==> config.mk <==
export PLATFORM = ihp-sg13g2
export DESIGN_NAME = product_register
export DESIGN_NICKNAME = d
export VERILOG_FILES = /design/src/rtl/product_register.sv
export SDC_FILE = /design/constraint.sdc
export NUM_CORES = 1
export LEC_CHECK = 0
export BUFFER_PORTS_ARGS = -buffer_cell sg13g2_buf_2
export CORE_MARGIN = 20
export CORE_UTILIZATION = 45
export DETAILED_ROUTE_END_ITERATION = 10
export GPL_TIMING_DRIVEN = 0
export HOLD_SLACK_MARGIN = 0.15
export MAX_ROUTING_LAYER = Metal4
export PLACE_DENSITY = 0.75
export SYNTH_ARGS = -nofsm -noshare
export SYNTH_HDL_FRONTEND = slang
export SYNTH_SLANG_ARGS = --single-unit
==> constraint.sdc <==
create_clock -name clk -period 0.8 [get_ports clk]
set_input_delay 0.16 -clock clk [delete_from_list [all_inputs] [get_ports clk]]
set_output_delay 0.16 -clock clk [all_outputs]
set_load 0.02 [all_outputs]
==> src/rtl/product_register.sv <==
// Running-product register for a 32x32 shift-add multiplier: {carry, upper sum, multiplier}.
// Optional macro PRODUCT_CARRY_EN keeps the ALU carry as a 65th bit that feeds bit 63 on shifts.
module product_register #(
  parameter int DATA_W = 32
) (
  input  logic                  clk,
  input  logic                  reset,
  input  logic                  srl_ctrl,
  input  logic                  w_ctrl,
  input  logic                  ready,
  input  logic                  ALU_Carry,
  input  logic [DATA_W-1:0]     ALU_result,
  input  logic [DATA_W-1:0]     Multiplier_in,
  output logic [2*DATA_W-1:0]   Product_out
);

  logic [2*DATA_W-1:0] p_q, p_d;
  logic                shift_fill;  // bit entering the MSB on a plain right shift
  logic                write_fill;  // bit entering the MSB on a combined write+shift

`ifdef PRODUCT_CARRY_EN
  logic c_q, c_d;

  assign shift_fill = c_q;
  assign write_fill = ALU_Carry;
`else
  logic unused_carry;

  assign unused_carry = ALU_Carry;
  assign shift_fill   = 1'b0;
  assign write_fill   = 1'b0;
`endif

  always_comb begin
    p_d = p_q;
`ifdef PRODUCT_CARRY_EN
    c_d = c_q;
`endif
    if (ready) begin
      p_d = p_q;
    end else if (w_ctrl && srl_ctrl) begin
      p_d = {write_fill, ALU_result, p_q[DATA_W-1:1]};
`ifdef PRODUCT_CARRY_EN
      c_d = 1'b0;
`endif
    end else if (w_ctrl) begin
      p_d = {ALU_result, p_q[DATA_W-1:0]};
`ifdef PRODUCT_CARRY_EN
      c_d = ALU_Carry;
`endif
    end else if (srl_ctrl) begin
      p_d = {shift_fill, p_q[2*DATA_W-1:1]};
`ifdef PRODUCT_CARRY_EN
      c_d = 1'b0;
`endif
    end
  end

  // Reset doubles as the multiplier load and aborts any run in progress.
  always_ff @(posedge clk) begin
    if (!reset) begin
      p_q <= {{DATA_W{1'b0}}, Multiplier_in};
`ifdef PRODUCT_CARRY_EN
      c_q <= 1'b0;
`endif
    end else begin
      p_q <= p_d;
`ifdef PRODUCT_CARRY_EN
      c_q <= c_d;
`endif
    end
  end

  assign Product_out = p_q;

endmodule

==> ihp-sg13g2_excerpts/config.mk <==
# From ihp-sg13g2/config.mk (excerpt)
# A value set with ?= is a default, which the design's own settings replace.
export DONT_USE_CELLS += \
sg13g2_lgcp_1 \
sg13g2_sighold \
sg13g2_slgcp_1 \
sg13g2_dfrbp_2
export IO_PLACER_V ?= Metal2
export IO_PLACER_H ?= Metal3
export MIN_ROUTING_LAYER    ?= Metal2
export MAX_ROUTING_LAYER    ?= Metal5
==> ihp-sg13g2_excerpts/tech.lef <==
# From ihp-sg13g2/lef/sg13g2_tech.lef (excerpt)
LAYER Metal2
  TYPE ROUTING ;
  DIRECTION VERTICAL ;
  PITCH 0.48 ;
  WIDTH 0.20 ;
END Metal2
LAYER Metal3
  TYPE ROUTING ;
  DIRECTION HORIZONTAL ;
  PITCH 0.42 ;
  WIDTH 0.20 ;
END Metal3
LAYER Metal4
  TYPE ROUTING ;
  DIRECTION VERTICAL ;
  PITCH 0.48 ;
  WIDTH 0.20 ;
END Metal4
LAYER Metal5
  TYPE ROUTING ;
  DIRECTION HORIZONTAL ;
  PITCH 0.42 ;
  WIDTH 0.20 ;
END Metal5
# From ihp-sg13g2/lef/sg13g2_stdcell.lef (excerpt)
SITE CoreSite
  CLASS CORE ;
  SIZE 0.48 BY 3.78 ;
END CoreSite
==> ihp-sg13g2_excerpts/setRC.tcl <==
# From ihp-sg13g2/setRC.tcl (excerpt)
# kohm/um and pF/um, for estimates until the routed wires are extracted.
set_layer_rc -layer Metal2 -resistance 2.53519E-03 -capacitance 1.69121E-04
set_layer_rc -layer Metal3 -resistance 1.54329E-03 -capacitance 1.82832E-04
set_layer_rc -layer Metal4 -resistance 6.31424E-04 -capacitance 1.66454E-04
set_layer_rc -layer Metal5 -resistance 6.84051E-04 -capacitance 8.57431E-05
set_wire_rc -signal -resistance 2.07259E-03 -capacitance 1.73072E-04
set_wire_rc -clock -resistance 2.48603E-03 -capacitance 1.44812E-04
==> ihp-sg13g2_excerpts/cells.lib <==
/* Excerpt of the cell library that the flow read, with its values unchanged. Cells: for some kinds
   of gate, the type with the most total area after synthesis (run 1). It also covers part of the
   worst setup path after layout (run 1). Delay tables are given for some arcs of that path, cut to
   the rows and columns near its slews and loads. Further tables are examples, with their first few
   index points only. Everything else is left out. */
/* ihp-sg13g2/lib/sg13g2_stdcell_typ_1p20V_25C.lib */
library (sg13g2_stdcell_typ_1p20V_25C) {
  delay_model : table_lookup;
  capacitive_load_unit (1,pf);
  leakage_power_unit : "1pW";
  time_unit : "1ns";
  voltage_unit : "1V";
  input_threshold_pct_fall : 50;
  input_threshold_pct_rise : 50;
  nom_temperature : 25;
  nom_voltage : 1.2;
  output_threshold_pct_fall : 50;
  output_threshold_pct_rise : 50;
  slew_lower_threshold_pct_fall : 20;
  slew_lower_threshold_pct_rise : 20;
  slew_upper_threshold_pct_fall : 80;
  slew_upper_threshold_pct_rise : 80;
  operating_conditions (sg13g2_stdcell_typ_1p20V_25C) {
    process : 1;
    temperature : 25;
    voltage : 1.2;
  }
  power_lut_template (POWER_7x7ds1) {
    variable_1 : input_transition_time;
    variable_2 : total_output_net_capacitance;
  }
  lu_table_template (TIMING_DELAY_7x7ds1) {
    variable_1 : input_net_transition;
    variable_2 : total_output_net_capacitance;
  }
  power_lut_template (passive_POWER_7x1ds1) {
    variable_1 : input_transition_time;
  }
  cell (sg13g2_a221oi_1) {
    area : 14.5152;
    cell_leakage_power : 157.856;
    pin (Y) {
      direction : "output";
      function : "!((A1*A2)+(B1*B2)+C1)";
      max_capacitance : 0.3;
    }
    pin (A1) {
      direction : "input";
      capacitance : 0.00296655;
      rise_capacitance : 0.00294125;
      fall_capacitance : 0.00299185;
    }
    pin (A2) {
      direction : "input";
      capacitance : 0.00300247;
      rise_capacitance : 0.00305076;
      fall_capacitance : 0.00295419;
    }
    pin (B1) {
      direction : "input";
      capacitance : 0.00292453;
      rise_capacitance : 0.00291621;
      fall_capacitance : 0.00293285;
    }
    pin (B2) {
      direction : "input";
      capacitance : 0.00302059;
      rise_capacitance : 0.00308525;
      fall_capacitance : 0.00295594;
    }
    pin (C1) {
      direction : "input";
      capacitance : 0.0028559;
      rise_capacitance : 0.00293337;
      fall_capacitance : 0.00277843;
    }
  }
  cell (sg13g2_buf_16) {
    area : 45.36;
    pin (X) {
      direction : "output";
      function : "A";
      max_capacitance : 4.8;
      timing () {
        related_pin : "A";
        timing_sense : positive_unate;
        timing_type : combinational;
        cell_rise (TIMING_DELAY_7x7ds1) {
          index_1 ("0.0186, 0.0966");
          index_2 ("0.001, 0.3744");
          values ( \
            "0.0559696, 0.129942", \
            "0.09361, 0.168776" \
          );
        }
      }
    }
    pin (A) {
      direction : "input";
      capacitance : 0.0170499;
      rise_capacitance : 0.0173358;
      fall_capacitance : 0.016764;
    }
  }
  cell (sg13g2_buf_2) {
    area : 9.072;
    pin (X) {
      direction : "output";
      function : "A";
      max_capacitance : 0.6;
      timing () {
        related_pin : "A";
        timing_sense : positive_unate;
        timing_type : combinational;
        cell_rise (TIMING_DELAY_7x7ds1) {
          index_1 ("0.0186, 0.0966");
          index_2 ("0.001, 0.0468, 0.078, 0.1296");
          values ( \
            "0.0560683, 0.126202, 0.169967, 0.241918", \
            "0.0935084, 0.164723, 0.20844, 0.280341" \
          );
        }
      }
    }
    pin (A) {
      direction : "input";
      capacitance : 0.00261926;
      rise_capacitance : 0.002663;
      fall_capacitance : 0.00257552;
    }
  }
  cell (sg13g2_buf_8) {
    area : 23.5872;
    pin (X) {
      direction : "output";
      function : "A";
      max_capacitance : 2.4;
      timing () {
        related_pin : "A";
        timing_sense : positive_unate;
        timing_type : combinational;
        cell_rise (TIMING_DELAY_7x7ds1) {
          index_1 ("0.0186, 0.0966, 0.174");
          index_2 ("0.001, 0.1872");
          values ( \
            "0.0558704, 0.128711", \
            "0.0936785, 0.167695", \
            "0.118276, 0.194256" \
          );
        }
      }
    }
    pin (A) {
      direction : "input";
      capacitance : 0.00856578;
      rise_capacitance : 0.00870885;
      fall_capacitance : 0.00842272;
    }
  }
  cell (sg13g2_dfrbpq_1) {
    area : 48.9888;
    cell_leakage_power : 510.516;
    pin (Q) {
      direction : "output";
      function : "IQ";
      max_capacitance : 0.3;
    }
    pin (CLK) {
      direction : "input";
      capacitance : 0.00276968;
      rise_capacitance : 0.00296935;
      fall_capacitance : 0.00253673;
      internal_power () {
        rise_power (passive_POWER_7x1ds1) {
          index_1 ("0.0186, 0.0966, 0.174");
          values ( \
            "0.0110468, 0.0106605, 0.0106869" \
          );
        }
      }
    }
    pin (D) {
      direction : "input";
      capacitance : 0.00141962;
      rise_capacitance : 0.00140953;
      fall_capacitance : 0.00142972;
    }
    pin (RESET_B) {
      direction : "input";
      capacitance : 0.00508666;
      rise_capacitance : 0.00509659;
      fall_capacitance : 0.00507838;
    }
    ff (IQ,IQN) {
      clear : "RESET_B'";
      clocked_on : "CLK";
      next_state : "D";
    }
  }
  cell (sg13g2_mux2_1) {
    area : 18.144;
    cell_leakage_power : 246.339;
    pin (X) {
      direction : "output";
      function : "(!S*A0)+(S*A1)";
      max_capacitance : 0.3;
      timing () {
        related_pin : "A1";
        timing_sense : positive_unate;
        timing_type : combinational;
        cell_fall (TIMING_DELAY_7x7ds1) {
          index_1 ("0.0186, 0.0966");
          index_2 ("0.001, 0.0234, 0.039");
          values ( \
            "0.0969935, 0.171768, 0.209285", \
            "0.128675, 0.204437, 0.242149" \
          );
        }
      }
      internal_power () {
        related_pin : "S";
        rise_power (POWER_7x7ds1) {
          index_1 ("0.0186, 0.0966, 0.174");
          index_2 ("0.001, 0.0234");
          values ( \
            "0.00907677, 0.00945737", \
            "0.00898543, 0.00934673", \
            "0.00895423, 0.00924473" \
          );
        }
      }
    }
    pin (A0) {
      direction : "input";
      capacitance : 0.00278055;
      rise_capacitance : 0.00282301;
      fall_capacitance : 0.00273808;
    }
    pin (A1) {
      direction : "input";
      capacitance : 0.00288461;
      rise_capacitance : 0.0029269;
      fall_capacitance : 0.00284232;
    }
    pin (S) {
      direction : "input";
      capacitance : 0.00505031;
      rise_capacitance : 0.00509659;
      fall_capacitance : 0.00500403;
    }
  }
  cell (sg13g2_nand2b_1) {
    area : 9.072;
    cell_leakage_power : 128.618;
    pin (Y) {
      direction : "output";
      function : "!(!A_N*B)";
      max_capacitance : 0.3;
    }
    pin (A_N) {
      direction : "input";
      capacitance : 0.00224218;
      rise_capacitance : 0.0022721;
      fall_capacitance : 0.00221226;
    }
    pin (B) {
      direction : "input";
      capacitance : 0.00302537;
      rise_capacitance : 0.00314371;
      fall_capacitance : 0.00290704;
    }
  }
  cell (sg13g2_nand2b_2) {
    area : 14.5152;
    pin (Y) {
      direction : "output";
      function : "!(!A_N*B)";
      max_capacitance : 0.6;
      timing () {
        related_pin : "A_N";
        timing_sense : positive_unate;
        timing_type : combinational;
        cell_rise (TIMING_DELAY_7x7ds1) {
          index_1 ("0.0186, 0.0966");
          index_2 ("0.001, 0.0468");
          values ( \
            "0.0679004, 0.13623", \
            "0.107314, 0.176272" \
          );
        }
      }
    }
    pin (A_N) {
      direction : "input";
      capacitance : 0.00219968;
      rise_capacitance : 0.00223209;
      fall_capacitance : 0.00216728;
    }
    pin (B) {
      direction : "input";
      capacitance : 0.00561566;
      rise_capacitance : 0.00570838;
      fall_capacitance : 0.00552294;
    }
  }
  cell (sg13g2_o21ai_1) {
    area : 9.072;
    cell_leakage_power : 126.64;
    pin (Y) {
      direction : "output";
      function : "!((A1+A2)*B1)";
      max_capacitance : 0.3;
    }
    pin (A1) {
      direction : "input";
      capacitance : 0.00337155;
      rise_capacitance : 0.00346418;
      fall_capacitance : 0.00327892;
    }
    pin (A2) {
      direction : "input";
      capacitance : 0.0033406;
      rise_capacitance : 0.00352754;
      fall_capacitance : 0.00315366;
    }
    pin (B1) {
      direction : "input";
      capacitance : 0.00320963;
      rise_capacitance : 0.00329962;
      fall_capacitance : 0.00311964;
    }
  }
}
**The excerpt's cells in the synthesized netlist (run 1)**

Instances and area:

| library cell | number | area (sq um) |
|---|---|---|
| dfrbpq_1 | 64 | 3135.3 |
| mux2_1 | 65 | 1179.4 |
| o21ai_1 | 63 | 571.5 |
| a221oi_1 | 31 | 450.0 |
| nand2b_1 | 32 | 290.3 |
| buf_16 | 3 | 136.1 |
| buf_8 | 2 | 47.2 |
| buf_2 | 3 | 27.2 |
| nand2b_2 | 1 | 14.5 |
| other types (9) | 92 | 684.0 |
| all cells | 356 | 6535.5 |

**Cell delays on the worst setup path of the routed design (run 1)**

With extracted wires. A load is pins plus wire; the timer also models wire resistance, so a delay can differ from the table's value at that load.

- Path type: input-to-reg
- Input arrival: 0.1600 ns

Arc by arc:

| library cell | arc | edges | input wire delay (ns) | input transition (ns) | fanout | load capacitance (pF) | arc delay (ns) |
|---|---|---|---|---|---|---|---|
| buf_2 | A->X | rise->rise | 0.0001 | 0.0003 | 7 | 0.0285 | 0.0890 |
| nand2b_2 | A_N->Y | rise->rise | 0.0003 | 0.0668 | 1 | 0.0092 | 0.1045 |
| buf_8 | A->X | rise->rise | 0.0000 | 0.0372 | 6 | 0.0774 | 0.0944 |
| buf_16 | A->X | rise->rise | 0.0008 | 0.0504 | 3 | 0.0244 | 0.0759 |
| buf_2 | A->X | rise->rise | 0.0003 | 0.0214 | 8 | 0.0616 | 0.1477 |
| mux2_1 | S->X | rise->fall | 0.0014 | 0.1318 | 1 | 0.0064 | 0.1977 |
| mux2_1 | A1->X | fall->fall | 0.0001 | 0.0438 | 1 | 0.0093 | 0.1349 |

- Data arrival time: 1.0073 ns
- Data required time: 1.0068 ns
- Slack: -0.0004 ns

==> results_dict.tcl, run 1 <==
set metrics [dict create \
    largest_reg_flops 64 \
    ff2ff_path_depth 4 \
    synth_commonest_cells "65 x mux2_1, 64 x dfrbpq_1, 63 x o21ai_1" \
    place_congestion 0.684 \
    place_ws_ns -0.493 \
    multi_input_area_mm2 0.00284 \
    coreArea_mm2 0.0141 \
    grt_first_pass_wirelength_um 27700 \
    route.vias.total 3925 \
    cp_slowest_cell "mux2_1" \
    die_w_um 161 \
    numCtsBuffers 17 \
    grt_max_degree 17 \
    drc 0 \
    holdWs_ns 0.175 \
    max_slew_margin_pct 92.1 \
    clock-root-buffer "buf_4" \
    die_y_um 161 \
    rows 31 \
    wire_per_inst_um 27.0 \
    dominantRegCellSynth "dfrbpq_1" \
    netlist_instances 356 \
    clock_skew_ns 0.00367 \
    grt_antenna_before_repair 0 \
    clk_latency_ns 0.33 \
    clockBufferDepth 2 \
    r2r-start "Product_out[32]" \
    yosysMostFrequentCell "mux2_1" \
    worst_setup_path_start_kind "input pin" \
    finalWorstSetupSlack_ns -0.000440 \
    max_cap_violations 0 \
    drive_gt1_share_pct 33.6 \
    port_buffers 131 \
    path_clk_slew_ns 0.03 \
    status "finished with violations" \
    finalCritPeriodShare_pct 100 \
    min_path_cells 5 \
    r2r_end "Product_out[31]" \
    cts_tree "done" \
    min_path_type "input pin to flip-flop" \
    die_area_mm2 0.0258 \
    avgSynthCellArea_um2 18.4 \
    min_to "Product_out[32]" \
    areaGrowthSynthToFinish_pct 75.2 \
    track_usage_pct 13.5 \
    timing.reg2reg.setup_slack_ns 0.04 \
    n_antenna_cell 0 \
    worstPathCellList "buf_2, nand2b_2, buf_8, buf_16, buf_2, mux2_1, mux2_1" \
    layout.nets 798 \
    gr-total-overflow 0 \
    path_max_fanout 8 \
    finalHoldViolCount 0 \
    min_from "srl_ctrl" \
    placedCellCount 579 \
    vdd_drop_max_uv 21100 \
    synth.area.top_cells "dfrbpq_1 48%, mux2_1 18%, o21ai_1 8.7%, a221oi_1 6.9%, nand2b_1 4.4%" \
    synth.distinct_cells 18 \
    violations "fanout limit, setup timing" \
    drt_iter0_markers 327 \
    synth_top_cell_by_area "dfrbpq_1" \
    ios 134 \
    seq_area_frac_synth_pct 48.0 \
    end_kind "flip-flop" \
    tap_cells 0 \
    critPathRequiredTime_ns 1.01 \
    achievable-frequency_ghz 1.25 \
    synth_seq_cells 64 \
    yosysTopAreaCellShare_pct 48.0 \
    rsz0062_at_grt "yes" \
    start_util_pct 46.5 \
    criticalPathCategory "input pin to flip-flop" \
    regArea_mm2 0.00325 \
    ys_warn_count 1 \
    p_leak_uw 0.303 \
    cp.arrival_ns 1.01 \
    fin_cells 726 \
    netlist_area_mm2 0.00654 \
    ant_nets 0 \
    drv_fanout 1 \
    wirelength_um 19600 \
    grt_pass1_vias 3756 \
    dpl.hpwl_um 12700 \
    period_minus_slack_ns 0.800 \
    cellPowerDensity_mw_per_mm2 844 \
    critPathMaxStageDelay_ns 0.20 \
    finalMaxSlewViolations 0 \
    htreeDepth 4 \
    tightest_slew_ns 0.197 \
    fill_cells 494 \
    via_per_inst 5.41 \
    cts.sinks 64 \
    dr.pass1.iters 4 \
    setup_viol 1 \
]
## cell families (layout without fill, tap and decap cells)
| group | count (synthesis) | in the layout | synth area share, % |
|---|---|---|---|
| other | 1 | 64 | 0.111 |
| buffers and inverters | 63 | 370 | 8.55 |
| DFF | 64 | 64 | 48.0 |
| muxes | 65 | 65 | 18.0 |
| and+or+nand+nor | 68 | 68 | 9.55 |
| AOI/OAI and AO/OA | 95 | 95 | 15.8 |
## stage by stage
stage	util [%]	cell area [um^2]	setup TNS [ns]	total power, uW
global placement	58.2	8180	-8.20	6190
global route	81.4	11400	-0.945	10000
finish	81.4	11400	-0.000440	9660
floorplan	-	6990	0	5690
CTS	77.5	10900	0	9460
detailed placement	59.7	8390	-23.00	6280
## routing by layer
layer   up-vias  GRT usage, %  wire length [um]
Metal1     1975             -                 -
Metal2     1812          28.1             11700
Metal3      138          12.4              6870
Metal4        0         0.281              1030
Metal5        -             -                 0
## critical path, delay by kind of cell
family,cells,cell delay (ns)
buffers and inverters,4,0.41
multiplexers,2,0.33
AND/OR/NAND/NOR,1,0.10
## cells in the final DEF (no fill, tap or decap)
cell           instances
a21oi_1                1
a221oi_1              31
buf_1                 94
buf_16                 3
buf_2                 85
buf_4                  8
buf_8                 82
dfrbpq_2              64
dlygate4sd3_1         66
inv_1                 32
mux2_1                65
nand2b_1              31
nand2b_2               2
nand3b_1               1
nor2_1                 1
nor2b_1                1
o21ai_1               63
or2_1                 32
tiehi                 64
## worst max path at each step
stage / startpoint / end / slack, ns
after floorplan: reset / Product_out[11] / 0.02
after global placement: w_ctrl / Product_out[60] / -0.17
after detailed placement: srl_ctrl / Product_out[52] / -0.49
after CTS: Product_out[58] / Product_out[58] / 0.0004
after global routing: Product_out[51] / Product_out[51] / -0.03
final: ready / Product_out[4] / -0.0004
## layout make-up
cell class              count  area share (%)
clock buffers              17            3.42
inverters                  32            1.52
tie cells                  64            4.06
multi-input cells         228            24.8
plain buffers              31            3.41
repair buffers            290            34.4
flip-flops and latches     64            28.4
## repair_timing
item                       CTS  global route
hold endpoints to repair    64             0
setup endpoints to repair  117            88
setup buffers                0            64
hold buffers                66             0
resized for setup          139            17
pin swaps                    0             3
## power breakdown
| group | internal (uW) | total (uW) | switching, uW |
|---|---|---|---|
| clock network | 1500 | 2400 | 895 |
| logic | 1420 | 2290 | 873 |
| registers | 4770 | 4970 | 200 |
Power figures use the tool's default switching activity.
==> run 2: changes to the inputs <==
- TNS_END_PERCENT: unset -> 1
==> run 2 against run 1 <==
The flow still finishes with violations (fanout limit, setup timing). Clock-buffer cell count unchanged. Hold slack got worse by 0.0096 ns. Via count decreased by 6.3%. Combinational power is 9.2% lower. Critical path depth increased by 1. Clock skew is essentially flat. Routed wire length shrank 6.6%. Utilization fell by 3.6 points. Final cell count is 8.7% lower. Worst setup slack got worse by 0.033 ns. Sequential power about the same. First-iteration DRC count fell by 7.3%.
==> results_dict.tcl, run 2 (same netlist as run 1, synthesis figures left out) <==
set metrics [dict create \
    layout.nets 735 \
    rsz0062_at_grt "yes" \
    clk_latency_ns 0.33 \
    path_max_fanout 8 \
    wl_metal2_um 11000 \
    regArea_mm2 0.00325 \
    end_kind "flip-flop" \
    path_clk_slew_ns 0.03 \
    grt_pass1_vias 3699 \
    drt_iter0_markers 303 \
    p_leak_uw 0.322 \
    status "finished with violations" \
    rows 31 \
    clockBufferDepth 2 \
    achievable-frequency_ghz 1.20 \
    timing.reg2reg.setup_slack_ns 0.12 \
    dr.pass1.iters 4 \
    ant_nets 0 \
    grt_max_degree 17 \
    route.vias.total 3676 \
    cts.sinks 64 \
    areaGrowthSynthToFinish_pct 67.5 \
    n_antenna_cell 0 \
    place_congestion 0.684 \
    via_per_inst 5.54 \
    wl_metal4_um 702 \
    dpl.hpwl_um 12700 \
    violations "fanout limit, setup timing" \
    layout_common_cells "87 x buf_2, 81 x buf_8, 66 x dlygate4sd3_1, 65 x mux2_1, 64 x tiehi" \
    htreeDepth 4 \
    grt_antenna_before_repair 0 \
    drv_fanout 1 \
    max_cap_violations 0 \
    drive_gt1_share_pct 36.2 \
    worst_setup_path_start_kind "input pin" \
    critPathRequiredTime_ns 0.98 \
    tap_cells 0 \
    fill_cells 550 \
    finalMaxSlewViolations 0 \
    wl_metal3_um 6640 \
    largest_reg_flops 64 \
    multi_input_area_mm2 0.00284 \
    min_path_type "input pin to flip-flop" \
    routed.top_layer "Metal4" \
    drc 0 \
    max_slew_margin_pct 92.2 \
    start_util_pct 46.5 \
    numCtsBuffers 17 \
    period_minus_slack_ns 0.834 \
    setup_viol 1 \
    wire_per_inst_um 27.6 \
    die_w_um 161 \
    die_area_mm2 0.0258 \
    grt_first_pass_wirelength_um 26400 \
    criticalPathCategory "input pin to flip-flop" \
    port_buffers 131 \
    cellPowerDensity_mw_per_mm2 865 \
    finalCritPeriodShare_pct 104 \
    setup_tns_ns -0.0338 \
    vdd_drop_max_uv 22700 \
    final_common_cell "buf_2" \
    finalHoldViolCount 0 \
    clock-root-buffer "buf_4" \
    track_usage_pct 12.7 \
    wirelength_um 18300 \
    ios 134 \
    gr-total-overflow 0 \
    clock_skew_ns 0.00353 \
    finalWorstSetupSlack_ns -0.0338 \
    coreArea_mm2 0.0141 \
    die_y_um 161 \
    cp.arrival_ns 1.01 \
    cts_tree "done" \
    holdWs_ns 0.165 \
    tightest_slew_ns 0.197 \
]
run 2: cell types whose count changed in the layout (fill, tap and decap cells not counted):
cell | before | now
buf_8 | 82 | 81
dfrbpq_1 | 0 | 1
dfrbpq_2 | 64 | 63
buf_4 | 8 | 4
buf_1 | 94 | 34
buf_2 | 85 | 87
run 2: area by class of cell:
class / instances / area share [%]
clock buffers: 17 / 3.58
plain buffers: 31 / 3.53
tie cells: 64 / 4.24
multi-input cells: 228 / 25.9
flip-flops and latches: 64 / 29.7
inverters: 32 / 1.59
repair buffers: 227 / 31.4
run 2: final timing paths:
check,endpoint,cells after the start,from
hold reg to reg,Product_out[39],2,Product_out[39]
hold / removal,Product_out[63],4,ready
setup / recovery,Product_out[43],8,srl_ctrl
setup reg to reg,Product_out[31],3,Product_out[32]
run 2: critical path, stage by stage:
cell,delay (ns)
buf_2,0.08
buf_8,0.08
buf_2,0.11
buf_1,0.11
buf_2,0.13
nand2b_1,0.08
o21ai_1,0.09
a221oi_1,0.18
run 2: repair_timing:
item                                    in CTS  in global routing
gates resized for setup                     45                102
hold endpoints to repair                    64                  0
hold buffers                                66                  0
endpoints found under the setup margin     117                 88
setup buffers                                0                  1
run 2: report_power, final:
| part | internal [uW] | total [uW] | switching (uW) |
|---|---|---|---|
| registers | 4770 | 5000 | 231 |
| logic | 1310 | 2080 | 773 |
| clock network | 1500 | 2390 | 881 |
run 2: metrics by stage:
stage	worst slack [ns]	std cells	utilization, %	total power (uW)	instance area [um^2]
final	-0.0338	663	77.8	9470	10900
after global routing	-0.0459	663	77.8	9810	10900
after CTS	-0.0407	662	72.2	9040	10100
after detailed placement	-0.493	579	59.7	6280	8390
after global placement	-0.170	550	58.2	6190	8180
after floorplan	0.0219	419	-	5690	6990
run 2: metal layers:
layer,GRT usage (%),vias up
Metal4,0.141,0
Metal3,12.2,119
Metal2,25.9,1706
Metal1,-,1851
Metal5,-,-
==> run 3: changes to the inputs <==
- CORE_MARGIN: 20 -> 30
==> run 3 against run 2 <==
The run still ends with fanout limit, setup timing unresolved. Non-clock buffer count increased by 6. Hold slack improved by 0.014 ns. Fmax increased by 2.6%. Sequential power about the same. Clock-buffer cell count unchanged. Clock power about the same. Via count increased by 2.3%. Flip-flop and latch count unchanged. Worst setup slack improved by 0.021 ns. Highest routed layer unchanged.
==> results_dict.tcl, run 3 (same netlist as run 1, synthesis figures left out) <==
set metrics [dict create \
    grt_pass1_vias 3911 \
    min_path_cells 5 \
    min_to "Product_out[33]" \
    r2r_end "Product_out[31]" \
    cellPowerDensity_mw_per_mm2 865 \
    path_max_fanout 8 \
    cts_tree "done" \
    via_per_inst 5.62 \
    drc 0 \
    final_common_cell "buf_2" \
    switchingPower_uw 1940 \
    tightest_slew_ns 0.215 \
    rsz0062_at_grt "yes" \
    p_clk_share_pct 25.3 \
    status "finished with violations" \
    route.vias.total 3759 \
    p_leak_uw 0.321 \
    drt_iter0_markers 346 \
    ff2ff_path_depth 3 \
    cts.sinks 64 \
    areaGrowthSynthToFinish_pct 68.9 \
    wl_metal2_um 11900 \
    fin_cells 669 \
    port_buffers 131 \
    dr.pass1.iters 4 \
    die_w_um 181 \
    finalMaxSlewViolations 0 \
    finalHoldViolCount 0 \
    ant_nets 0 \
    wirelength_um 20100 \
    die_y_um 181 \
    gr-total-overflow 0 \
    gr-usage-metal3_pct 10.5 \
    dpl.hpwl_um 14000 \
    regArea_mm2 0.00325 \
    die_area_mm2 0.0326 \
    violations "fanout limit, setup timing" \
    max_slew_margin_pct 91.4 \
    finalWorstSetupSlack_ns -0.0124 \
    drv_fanout 1 \
    drive_gt1_share_pct 36.3 \
    layout_common_cells "85 x buf_2, 82 x buf_8, 67 x dlygate4sd3_1, 65 x mux2_1" \
    clk_latency_ns 0.33 \
    largest_reg_flops 64 \
    placedCellCount 579 \
    track_usage_pct 11.1 \
    clock_skew_ns 0.00374 \
    place_ws_ns -0.481 \
    path_clk_slew_ns 0.03 \
    sw_frac_of_total_pct 20.3 \
    r2r-start "Product_out[32]" \
    criticalPathCategory "input pin to flip-flop" \
    timing.reg2reg.setup_slack_ns 0.11 \
    grt_antenna_before_repair 0 \
    holdWs_ns 0.179 \
    ios 134 \
    finish.utilization_pct 78.5 \
    critPathRequiredTime_ns 1.00 \
    setup_viol 4 \
    min_path_type "input pin to flip-flop" \
    start_util_pct 46.5 \
    tap_cells 0 \
    coreArea_mm2 0.0141 \
    n_antenna_cell 0 \
    metal4_usage_pct 0.134 \
    wl_metal4_um 963 \
    clockBufferDepth 2 \
    finalCritPeriodShare_pct 102 \
    grt_first_pass_wirelength_um 29300 \
    place_congestion 0.690 \
    grt_max_degree 17 \
    multi_input_area_mm2 0.00283 \
    busiest_layer "Metal2" \
    pwr-share-comb_pct 22.4 \
    htreeDepth 4 \
    vdd_drop_max_uv 12400 \
    period_minus_slack_ns 0.812 \
    min_from "srl_ctrl" \
    end_kind "flip-flop" \
    worst_setup_path_start_kind "input pin" \
    rows 31 \
    wire_per_inst_um 30.1 \
    fill_cells 533 \
    achievable-frequency_ghz 1.23 \
    clock-root-buffer "buf_4" \
    setup_tns_ns -0.0405 \
    intPower_uw 7610 \
    seqPwrFrac_pct 52.3 \
    cp.arrival_ns 1.01 \
    layout.nets 741 \
    wl_metal3_um 7290 \
    numCtsBuffers 17 \
    max_cap_violations 0 \
    metal2_usage_pct 22.9 \
]
[run 3: cell count changes in the layout (fill, tap and decap cells not counted)]
cell           change
dlygate4sd3_1      +1
buf_1              +2
buf_8              +1
dfrbpq_1           -1
nand2b_2           -1
buf_4              +4
nand2b_1           +1
buf_2              -2
dfrbpq_2           +1
[run 3: critical path, cell delays in order]
cell and delay (ns):
buf_2 0.08, buf_8 0.08, buf_2 0.12, buf_1 0.12, buf_1 0.20, nand2b_1 0.11
o21ai_1 0.06, a221oi_1 0.09
[run 3: worst max-delay path by stage]
stage | startpoint | slack [ns] | cells past startpoint | endpoint
after floorplan | reset | 0.02 | 3 | Product_out[11]
after global placement | w_ctrl | -0.18 | 4 | Product_out[59]
after detailed placement | srl_ctrl | -0.48 | 8 | Product_out[52]
after CTS | Product_out[57] | -0.04 | 1 | Product_out[57]
after global routing | srl_ctrl | -0.04 | 8 | Product_out[42]
final | srl_ctrl | -0.01 | 8 | Product_out[42]
[run 3: final cells by class]
type	instances	area share, %
timing repair buffer	233	32.0
sequential	64	29.5
multi-input combinational	228	25.7
tie	64	4.21
clock buffer	17	3.55
buffer	31	3.53
inverter	32	1.58
[run 3: through the flow]
step           power [uW]  cell area, um^2
3_5_place_dp         6290             8390
3_3_place_gp         6220             8180
2_1_floorplan        5690             6990
5_1_grt              9890            11000
4_1_cts              9280            10500
6_report             9550            11000
[run 3: what timing repair did]
| item | CTS | global route |
|---|---|---|
| endpoints found under the setup margin | 118 | 91 |
| hold buffers | 67 | 0 |
| setup buffers | 0 | 6 |
| gates resized for setup | 87 | 70 |
| pin swaps | 0 | 1 |
| endpoints found under the hold margin | 64 | 0 |
[run 3: per-layer routing]
layer / vias to the layer above / part of all wire (%)
Metal5: - / 0
Metal4: 0 / 4.8
Metal3: 124 / 36
Metal2: 1773 / 59
Metal1: 1862 / -
[run 3: power by group through the flow]
stage / Clock [uW] / Combinational (uW) / Sequential (uW)
after detailed placement: 0 / 1430 / 4860
after global placement: 0 / 1370 / 4850
after global routing: 2590 / 2280 / 5020
after floorplan: 0 / 680 / 5010
final: 2410 / 2140 / 5000
after CTS: 2450 / 1910 / 4920
